`config.mk`:
```
export PLATFORM = ihp-sg13g2
export DESIGN_NAME = pipe_perf_monitor
export DESIGN_NICKNAME = d
export VERILOG_FILES = /design/src/rtl/pipe_perf_monitor_pkg.sv /design/src/rtl/perf_counter.sv /design/src/rtl/pipe_perf_monitor.sv
export SDC_FILE = /design/constraint.sdc
export NUM_CORES = 1
export LEC_CHECK = 0
export BUFFER_PORTS_ARGS = -buffer_cell sg13g2_buf_1
export CAP_MARGIN = 20
export CORE_MARGIN = 20
export CORE_UTILIZATION = 45
export DETAILED_ROUTE_END_ITERATION = 12
export GPL_TIMING_DRIVEN = 0
export PLACE_DENSITY_LB_ADDON = 0.15
export REMOVE_ABC_BUFFERS = 1
export SETUP_SLACK_MARGIN = 0.3
export SLEW_MARGIN = 20
export SYNTH_ARGS = -nofsm -noshare
export SYNTH_HDL_FRONTEND = slang
export SYNTH_SLANG_ARGS = --single-unit
```
`constraint.sdc`:
```
create_clock -name clk_i -period 1.7 [get_ports clk_i]
set_input_delay 0.255 -clock clk_i [delete_from_list [all_inputs] [get_ports clk_i]]
set_output_delay 0.255 -clock clk_i [all_outputs]
set_load 0.05 [all_outputs]
```
`src/rtl/pipe_perf_monitor_pkg.sv`:
```
// Shared types and constants for the pipeline performance monitor.
// Covers the run-state encoding and the counter overflow modes.
package pipe_perf_monitor_pkg;

    typedef enum logic [1:0] {
        ST_IDLE = 2'd0,
        ST_RUN  = 2'd1,
        ST_DONE = 2'd2
    } state_t;

    localparam int MODE_WRAP = 0;
    localparam int MODE_SAT  = 1;

endpackage

```
`src/rtl/perf_counter.sv`:
```
// Single performance counter with a sticky overflow flag.
// Past all-ones it either wraps to zero or holds at all-ones.
module perf_counter
    import pipe_perf_monitor_pkg::*;
#(
    parameter int CNT_W = 32,
    parameter int SAT   = MODE_WRAP
) (
    input  logic             clk,
    input  logic             rst,
    input  logic             clr,
    input  logic             inc,
    output logic [CNT_W-1:0] value,
    output logic             ovf
);

    logic [CNT_W-1:0] value_reg;
    logic             ovf_reg;
    logic             at_max;

    assign at_max = &value_reg;

    // clr outranks inc, so a same-cycle event is dropped and the counter ends at 0
    always_ff @(posedge clk) begin
        if (rst || clr) begin
            value_reg <= '0;
            ovf_reg   <= 1'b0;
        end else if (inc) begin
            if (at_max) begin
                ovf_reg   <= 1'b1;
                value_reg <= (SAT == MODE_SAT) ? value_reg : '0;
            end else begin
                value_reg <= value_reg + CNT_W'(1);
            end
        end
    end

    assign value = value_reg;
    assign ovf   = ovf_reg;

endmodule

```
`src/rtl/pipe_perf_monitor.sv`:
```
// Counts qualified pipeline events and run cycles, stops at an optional
// cycle limit, and exposes the counters through a snapshot/select read port.
module pipe_perf_monitor
    import pipe_perf_monitor_pkg::*;
#(
    parameter int N_EV    = 4,
    parameter int CNT_W   = 32,
    parameter int SAT     = MODE_WRAP,
    parameter int MAX_CYC = 0,
    localparam int SEL_W  = $clog2(N_EV + 1)
) (
    input  logic             clk_i,
    input  logic             rst_i,
    input  logic             start_i,
    input  logic             clear_i,
    input  logic [N_EV-1:0]  event_i,
    input  logic             snap_i,
    input  logic [SEL_W-1:0] rd_sel_i,
    output logic [CNT_W-1:0] rd_data_o,
    output logic [CNT_W-1:0] cycle_o,
    output logic [N_EV:0]    ovf_o,
    output logic             done_o,
    output logic             running_o
);

    localparam logic [CNT_W-1:0] LIMIT_M1 = CNT_W'(MAX_CYC - 1);

    state_t           state_reg;
    state_t           state_next;
    logic             in_run;
    logic             limit_hit;
    logic [N_EV:0]    inc;
    logic [N_EV:0]    ovf;
    logic [CNT_W-1:0] live [N_EV+1];
    logic [CNT_W-1:0] shadow_reg [N_EV+1];
    logic [CNT_W-1:0] rd_data_reg;

    assign in_run = (state_reg == ST_RUN);

    // Index N_EV is the cycle counter; it advances on every RUN cycle
    generate
        for (genvar gi = 0; gi < N_EV; gi++) begin : g_ev_inc
            assign inc[gi] = in_run && event_i[gi];
        end
    endgenerate
    assign inc[N_EV] = in_run;

    generate
        for (genvar gi = 0; gi <= N_EV; gi++) begin : g_cnt
            perf_counter #(
                .CNT_W (CNT_W),
                .SAT   (SAT)
            ) u_cnt (
                .clk   (clk_i),
                .rst   (rst_i),
                .clr   (clear_i),
                .inc   (inc[gi]),
                .value (live[gi]),
                .ovf   (ovf[gi])
            );
        end
    endgenerate

    // The limit is reached in the RUN cycle whose increment lands on MAX_CYC
    assign limit_hit = (MAX_CYC != 0) && in_run && (live[N_EV] == LIMIT_M1);

    always_ff @(posedge clk_i) begin
        if (rst_i) begin
            state_reg <= ST_IDLE;
        end else begin
            state_reg <= state_next;
        end
    end

    always_comb begin
        state_next = state_reg;
        case (state_reg)
            ST_IDLE: if (start_i && !clear_i) state_next = ST_RUN;
            ST_RUN: begin
                if (limit_hit && !clear_i) begin
                    state_next = ST_DONE;
                end else if (!start_i) begin
                    state_next = ST_IDLE;
                end
            end
            ST_DONE: if (clear_i) state_next = ST_IDLE;
            default: state_next = ST_IDLE;
        endcase
    end

    always_comb begin
        running_o = (state_reg == ST_RUN);
        done_o    = (state_reg == ST_DONE);
    end

    // Shadows take the registered live value, i.e. before this cycle's clear/increment
    generate
        for (genvar gi = 0; gi <= N_EV; gi++) begin : g_shadow
            always_ff @(posedge clk_i) begin
                if (rst_i) begin
                    shadow_reg[gi] <= '0;
                end else if (snap_i) begin
                    shadow_reg[gi] <= live[gi];
                end
            end
        end
    endgenerate

    always_ff @(posedge clk_i) begin
        if (rst_i) begin
            rd_data_reg <= '0;
        end else if (rd_sel_i <= SEL_W'(N_EV)) begin
            rd_data_reg <= shadow_reg[rd_sel_i];
        end else begin
            rd_data_reg <= '0;
        end
    end

    assign rd_data_o = rd_data_reg;
    assign cycle_o   = live[N_EV];
    assign ovf_o     = ovf;

endmodule

```
== Yosys cells after proc, flatten, opt, wreduce, memory -nomap -nowiden ==
Memory sizes are Yosys's and may differ from the RTL's. A register that Yosys moved wholly into a read port is not among the register bits.
Cells that the tools add are included.

* Flip-flop bits (word level): 167
* RAM bits: 160
* Bits of input ports: 12
* Output and inout bits: 71
* Logic and storage cells: 68
* Memories kept: 1

* $add $sub $neg: 5
* Magnitude comparators: 1
* Eq/ne operators: 5
* Multiplexer cells: 19
* Bitwise logic cells: 6
* Reduce and logical (&&, ||, !) cells: 20

{| class="wikitable"
|+ Memories
! name !! words !! bits a word !! read ports !! clocked after Yosys merged registers in !! wr ports !! line !! source
|-
| shadow_reg || 5 || 32 || 1 || 1 || 5 || pipe_perf_monitor.sv:35 || <nowiki>logic [CNT_W-1:0] shadow_reg [N_EV+1];</nowiki>
|}

{| class="wikitable"
|+ Operator list
! kind !! number
|-
| $mux 32 || 10
|-
| $reduce_and 33->1 || 5
|-
| $add 32x1->32 const B || 5
|-
| $reduce_and 32->1 || 5
|-
| $mux 2 || 3
|-
| $ne 2x2->1 const B || 3
|-
| $pmux 2 s3 || 1
|-
| $logic_and 1x1->1 || 5
|-
| $mux 1 || 5
|-
| $or 1x1->1 || 5
|-
| $le 3x3->1 const B || 1
|-
| $reduce_and 3->1 || 1
|-
| $eq 2x1->1 const B || 1
|-
| $eq 2x2->1 const B || 1
|-
| $logic_not 2->1 || 1
|-
| $reduce_or 2->1 || 1
|-
| $logic_not 1->1 || 1
|-
| $logic_or 1x1->1 || 1
|-
| $not 1->1 || 1
|}

== Depth between registers and ports, before layout ==
Gate-level depths: netlist (run 1).

* Depth in word-level cells: 4
* Mapped depth: 9
* Depth with buffers taken out: 5

== By module ==
A second synthesis (run 1) with hierarchy kept.

* Cell total of the unflattened synthesis: 1918
* Area, all modules: 33103.7 um^2

{| class="wikitable"
|+ By module, submodules not included
! module !! times used !! cells an instance !! area an instance (um^2) !! seq. area each (um^2)
|-
| pipe_perf_monitor || 1 || 958 || 16937.4 || 9454.8
|-
| perf_counter || 5 || 192 || 3233.3 || 1616.6
|}

== Worst setup path after synthesis (run 1) ==
No wires, ideal clock.

* Path kind: register -> register
* From: register state_reg[0]
* To: register g_cnt[1].u_cnt.value_reg[26]
* Setup time: 0.122 ns
* Data arrival time: 1.430 ns
* Slack: 0.149 ns
* Stages on the path, launching flop included: 8
* Cells stage by stage: dfrbpq_1 > buf_8 > nand4_1 > buf_2 > nor4_2 > nor2b_2 > and3_1 > mux2_1

* Cells in the longest elaborated chain, start to end: 2

{| class="wikitable"
|+ RTL lines
! what !! line !! source
|-
| start: declaration || pipe_perf_monitor.sv:28 || <nowiki>state_t state_reg;</nowiki>
|-
| start signal: assignment || pipe_perf_monitor.sv:71 || <nowiki>state_reg <= state_next;</nowiki>
|-
| $eq 2x1->1 || pipe_perf_monitor.sv:38 || <nowiki>assign in_run = (state_reg == ST_RUN);</nowiki>
|-
| $logic_and 1x1->1 || pipe_perf_monitor.sv:43 || <nowiki>assign inc[gi] = in_run && event_i[gi];</nowiki>
|-
| end signal: assignment || perf_counter.sv:31 || <nowiki>value_reg <= (SAT == MODE_SAT) ? value_reg : '0;</nowiki>
|-
| end signal: assignment || perf_counter.sv:33 || <nowiki>value_reg <= value_reg + CNT_W'(1);</nowiki>
|-
| end: declaration || perf_counter.sv:17 || <nowiki>logic [CNT_W-1:0] value_reg;</nowiki>
|}

No other way between the ends.
A chain may end at the register's enable or synchronous reset.

== Final worst setup path (run 1) ==
* From: register state_reg[0]
* To: register g_cnt[2].u_cnt.value_reg[31]

* Cells in the longest elaborated chain, start to end: 2

{| class="wikitable"
|+ RTL lines
! what !! line
|-
| $eq 2x1->1 || pipe_perf_monitor.sv:38
|-
| $logic_and 1x1->1 || pipe_perf_monitor.sv:43
|-
| end signal: assignment || perf_counter.sv:31
|-
| end signal: assignment || perf_counter.sv:33
|-
| end: declaration || perf_counter.sv:17
|}

No other way between the ends.

==> flow_summary.toml, run 1 <==
[status]
outcome = "complete, no violations"

[clock_tree]
cts_tree = "done"
cts_max_level = 3
clockBufferDepth = 3
clk_latency_ns = 0.33
ctsRootBufferMaster = "buf_8"
hold_buffers = 0
cts_sinks = 358
clk_pin_slew_ns = 0.03
cts_buffers = 54

[synth]
yosys_warnings = 4
yosysUniqueCellTypes = 34
synth-seq-area-share_pct = 56.3
avgSynthCellArea_sq_um = 18.0
synth_flop_cell = "dfrbpq_1"
ys_ff_latch = 358
synth_most_common_cell = "dfrbpq_1"
syn_area_sq_um = 31100
ys_top_cells_by_count = "dfrbpq_1 (358), nand2_1 (214), nor2_1 (182)"
synthCells = 1731
synth_top_area_share_pct = 56.3
synthTopCellsByArea = "dfrbpq_1 (56%), a21oi_1 (5.2%), nand2_1 (5.0%)"
yosysTopAreaCell = "dfrbpq_1"

[critical_path]
arrival_ns = 1.66
crit_path_end = "g_cnt[2].u_cnt.value[31]"
critical_path_class = "reg -> reg"
worstPathCellList = "buf_8, buf_1, and4_1, nand3_1, buf_4, or3_1, or4_1, mux2_1"
critPathCaptureType = "flop"
crit_fanout = 4
cp-startpoint = "state_reg[0]"
critical_path_depth = 8
worst-r2r-cell-count = 8
crit_buf_inv = 3
cp_slowest_cell = "or4_1"
timing.rr.start = "state_reg[0]"
rr_endpoint = "g_cnt[2].u_cnt.value[31]"
slowest_delay_ns = 0.29
ff2ff_setup_slack_ns = 0.24
start_kind = "flop"
cp.required_ns = 1.90
path_delay_family = "simple AND/OR/NAND/NOR gates"

[die]
ioPinCount = 83
tap_cells = 0
dieArea_sq_um = 91800
rows = 68
fp.dieW_um = 303
start_util_pct = 46.1
die_h_um = 303
core_sq_um = 67500

[route]
via_count = 13001
viasPerCell = 5.58
drt_iter0_drc = 588
drt-total-wl_mm = 61.0
ant_nets = 0
wl_per_cell_um = 26.2
drc = 0
dr.pass1.iters = 5

[cells_and_area]
seq_area_sq_um = 17500
area_growth_pct = 23.0
design_area_sq_um = 38300
layout.nets = 2339
nFillCells = 3631
multiInputGateArea_sq_um = 12600
n_antenna_cell = 0
drive_gt1_share_pct = 8.29

[timing]
finalCriticalPeriod_ns = 1.46
final_hold_viol_count = 0
max_freq_mhz = 686
skew_ns = 0.00930
relSlewSlack_pct = 84.0
tns_ns = 0
worst_pin_slew_ns = 0.401
setup_viol_count_final = 0
post-route-period-util_pct = 85.7
drv_slew = 0
drv_fanout = 0
rsz0062_at_grt = "true"

[global_route]
grt_overflow = 0
antenna_found_initial = 0
grt_usage_pct = 8.44
grt_pass1_wl_mm = 92.1
grt_pass1_vias = 13244
grt_max_degree = 9

[power_and_ir_drop]
p_sw_share_pct = 14.7
total_power_mw = 18.9
p_clk_share_pct = 36.5
pwr-share-comb_pct = 3.0
switchingPower_mw = 2.77
internal_power_mw = 16.1
ir_worst_vdd_mv = 14.5
p_leak_nw = 2010
power.share.sequential_pct = 60.5
power-per-cell-area_nw_per_um2 = 493

[worst_hold_path]
whs_path_depth = 3
hold_path.class = "in -> reg"

[place]
hpwl_mm = 45.6
place_congestion = 0.504
port_buffers = 81
placedInstanceArea_sq_um = 34300

[run]
drv_cap = 0
==> worst reg2reg max path, stage delays in order, from the launching register on <==
cell	delay, ns
dfrbpq_1	0.19
buf_8	0.09
buf_1	0.09
and4_1	0.19
nand3_1	0.08
buf_4	0.10
or3_1	0.15
or4_1	0.29
mux2_1	0.16
==> worst min path at each step <==
| stage | startpoint | to | slack [ns] |
|---|---|---|---|
| after floorplan | g_cnt[1].u_cnt.value[30] | shadow_reg[1][30] | 0.27 |
| after global placement | g_cnt[1].u_cnt.ovf | g_cnt[1].u_cnt.ovf | 0.28 |
| after detailed placement | g_cnt[0].u_cnt.ovf | g_cnt[0].u_cnt.ovf | 0.28 |
| after CTS | start_i | state_reg[0] | 0.05 |
| after global routing | start_i | state_reg[0] | 0.04 |
| final | start_i | state_reg[0] | 0.08 |
==> cell type report <==
type	instances	area share [%]
Multi-Input combinational cell	1198	33.0
Sequential cell	358	45.8
Clock buffer	57	6.24
Timing Repair Buffer	330	7.73
Inverter	26	0.370
Tie cell	359	6.81
Clock inverter	1	0.0190
==> metrics by stage <==
step           instances  utilization [%]  worst slack, ns  hold slack (ns)
2_1_floorplan       1941                -           -0.476            0.273
3_3_place_gp        2022             49.2            -4.90            0.277
3_5_place_dp        2173             50.8           -0.735            0.276
4_1_cts             2290             55.7            0.226           0.0477
5_1_grt             2329             56.7            0.158           0.0419
6_report            2329             56.7            0.243           0.0801
==> per-layer routing <==
| metal | global-route usage [%] | vias to the layer above | wire length (um) |
|---|---|---|---|
| Metal3 | 14.5 | 184 | 28600 |
| Metal2 | 19.5 | 5818 | 31100 |
| Metal5 | 0 | - | 3 |
| Metal1 | - | 6997 | - |
| Metal4 | 0.295 | 2 | 1320 |
==> cells by family (layout without fill, tap and decap cells) <==
family | count (synthesis) | count (layout) | synth area share, %
and+or+nand+nor | 792 | 792 | 22.1
DFF | 358 | 358 | 56.3
AOI/OAI and AO/OA | 237 | 237 | 7.12
buffers and inverters | 173 | 414 | 4.07
xor gates and xnor gates | 133 | 133 | 6.20
muxes | 36 | 36 | 4.15
other | 2 | 359 | 0.0466
==> cell usage in the layout (no fill, tap or decap), types with 6 or more instances in the layout <==
| cell type | instances |
|---|---|
| a21oi_1 | 177 |
| a22oi_1 | 32 |
| and2_1 | 20 |
| and3_1 | 14 |
| and4_1 | 9 |
| buf_1 | 247 |
| buf_16 | 50 |
| buf_2 | 40 |
| buf_4 | 28 |
| buf_8 | 22 |
| dfrbpq_1 | 355 |
| inv_1 | 26 |
| mux4_1 | 32 |
| nand2_1 | 209 |
| nand2_2 | 6 |
| nand2b_1 | 167 |
| nand3_1 | 54 |
| nand4_1 | 60 |
| nor2_1 | 179 |
| nor3_1 | 7 |
| nor3_2 | 6 |
| nor4_2 | 27 |
| o21ai_1 | 23 |
| or3_1 | 14 |
| tiehi | 358 |
| xnor2_1 | 60 |
| xor2_1 | 73 |
==> repair_timing <==
item / 4_1_cts / 5_1_grt
pin swaps: 34 / 62
setup buffers: 59 / 39
gates resized for setup: 70 / 61
setup endpoints to repair: 197 / 139
==> power groups by stage <==
stage / combinational (mW) / sequential, mW / clock, mW
final: 0.569 / 11.4 / 6.89
after detailed placement: 0.534 / 11.5 / 0
after global routing: 0.626 / 11.4 / 7.24
after CTS: 0.550 / 11.4 / 6.96
after global placement: 0.703 / 11.5 / 0
after floorplan: 0.250 / 11.5 / 0
(Power assumes the default switching activity.)
==> run 2, diff against run 1 <==
--- a/config.mk
+++ b/config.mk
@@ -17,4 +17,5 @@
 export SLEW_MARGIN = 20
 export SYNTH_ARGS = -nofsm -noshare
 export SYNTH_HDL_FRONTEND = slang
+export SYNTH_HIERARCHICAL = 1
 export SYNTH_SLANG_ARGS = --single-unit
==> run 2 against run 1 <==
Routed wire length rose by 5.7%. Die area rose by 5.5%. Critical path type unchanged. Maximum frequency fell by 2.8%. Total power rose by 0.31%. Combinational power rose by 3.7%.
==> flow_summary.toml, run 2 <==
[synth]
yosysUniqueCellTypes = 32
yosys_warnings = 11
synthTopCellsByArea = "dfrbpq_1 (53%), mux2_1 (7.3%), a21oi_1 (5.1%)"
synth_flop_cell = "dfrbpq_1"
synth_top_area_share_pct = 53.0
syn_area_sq_um = 33100
yosysTopAreaCell = "dfrbpq_1"
avgSynthCellArea_sq_um = 17.3
synth_most_common_cell = "dfrbpq_1"
synth-seq-area-share_pct = 53.0
synthCells = 1918
ys_top_cells_by_count = "dfrbpq_1 (358), nand2_1 (222), a21oi_1 (186)"
ys_ff_latch = 358

[clock_tree]
hold_buffers = 0
ctsRootBufferMaster = "buf_8"
cts_max_level = 3
cts_sinks = 358
clk_pin_slew_ns = 0.03
cts_buffers = 54
cts_tree = "done"
clockBufferDepth = 3
clk_latency_ns = 0.33

[cells_and_area]
n_antenna_cell = 0
final_cell_mix = "tiehi (358), dfrbpq_1 (355), buf_1 (261)"
layout.nets = 2557
stdcell_count = 2547
final_common_cell = "tiehi"
nFillCells = 3962
final_util_pct = 55.7
drive_gt1_share_pct = 10.1
design_area_sq_um = 40400
area_growth_pct = 22.2

[place]
place_congestion = 0.468
hpwl_mm = 48.4
dpl_worst_slack_ns = -0.721
placedInstanceArea_sq_um = 36200
port_buffers = 81
dp_cells = 2398

[critical_path]
crit_fanout = 7
cp.required_ns = 1.91
start_kind = "flop"
critPathCaptureType = "flop"
critical_path_class = "reg -> reg"
arrival_ns = 1.71

[die]
core_sq_um = 72700
tap_cells = 0
dieArea_sq_um = 96900
rows = 71
ioPinCount = 83
fp.dieW_um = 311
start_util_pct = 45.6
die_h_um = 311

[timing]
post-route-period-util_pct = 88.2
final_hold_viol_count = 0
rsz0062_at_grt = "true"
drv_slew = 0
finalCriticalPeriod_ns = 1.50
skew_ns = 0.0102
setup_ws_ns = 0.200
tns_ns = 0
relSlewSlack_pct = 87.6
setup_viol_count_final = 0
worst_pin_slew_ns = 0.310
drv_fanout = 0
hold_ws_ns = 0.0796
max_freq_mhz = 667

[global_route]
grt_pass1_vias = 14578
grt.metal3_usage_pct = 13.2
use_metal2_pct = 21.5
grt_overflow = 0
grt_usage_pct = 8.49
grt_pass1_wl_mm = 99.0
busiest_layer = "Metal2"
antenna_found_initial = 0
use_metal4_pct = 0.0743
grt_max_degree = 9

[route]
drc = 0
drt-total-wl_mm = 64.5
dr.pass1.iters = 4
ant_nets = 0
drt_iter0_drc = 641
viasPerCell = 5.62
via_count = 14322
wl_per_cell_um = 25.3

[power_and_ir_drop]
power-per-cell-area_nw_per_um2 = 468
ir_worst_vdd_mv = 20.2
p_leak_nw = 2210
total_power_mw = 18.9

[run]
drv_cap = 0

[status]
outcome = "complete, no violations"

[worst_hold_path]
hold_path.class = "in -> reg"
==> run 2: cell count changes after synthesis, sizes merged, moves of 33 or more <==
cell / previous run / this run
mux2: 4 / 134
nand3: 54 / 114
xor2: 73 / 25
and2: 20 / 64
nand2: 215 / 252
nor3: 13 / 46
==> run 2: cell families (layout without fill, tap and decap cells) <==
family,count (synthesis),in the layout,share of synthesized area [%]
simple gates,982,982,26.4
xor+xnor,65,65,2.85
flops,358,358,53.0
buf+inv,166,443,4.60
compound gates,206,206,5.70
mux,134,134,7.34
other cells,7,359,0.153
==> run 2: area by class of cell <==
| class | instances | area (sq um) | area share, % |
|---|---|---|---|
| flip-flops and latches | 358 | 17500 | 43.4 |
| multi-input cells | 1387 | 14600 | 36.0 |
| repair buffers | 349 | 3140 | 7.77 |
| tie cells | 359 | 2610 | 6.44 |
| clock buffers | 57 | 2390 | 5.91 |
| inverters | 36 | 196 | 0.484 |
| clock inverters | 1 | 7.26 | 0.0179 |
==> run 2: metal layers <==
layer	part of all wire, %	routed length [um]
Metal2	55	35500
Metal3	43	27700
Metal4	2.0	1320
Metal5	0	0
==> run 2: critical path, stage by stage (launching register included) <==
cell and delay, ns:
dfrbpq_2 0.19, buf_8 0.08, buf_2 0.07, and2_2 0.11, nand4_1 0.08, buf_2 0.11, or3_2 0.22, buf_8 0.10
buf_16 0.08, nor4_2 0.15, mux2_1 0.19
==> run 2: report_power, final <==
group          internal (mW)  switching, mW
logic                  0.198          0.391
clock network           4.47           2.45
registers               11.4        0.00316
total                   16.1           2.85
==> run 2: what timing repair did <==
item,4_1_cts,5_1_grt
endpoints found under the setup margin,185,118
pin swaps,37,51
hold endpoints to repair,0,0
setup buffers,50,41
resized for setup,106,82
==> run 2: worst paths after layout <==
| kind | cells after the start | slack [ns] | from | endpoint |
|---|---|---|---|---|
| worst max-delay path | 10 | 0.20 | state_reg[0] | g_cnt[3].u_cnt/value[21] |
| worst min-delay path | 3 | 0.08 | start_i | state_reg[0] |
| worst max register to register | 10 | 0.20 | state_reg[0] | g_cnt[3].u_cnt/value[21] |
| worst min register to register | 2 | 0.28 | g_cnt[4].u_cnt/ovf | g_cnt[4].u_cnt/ovf |
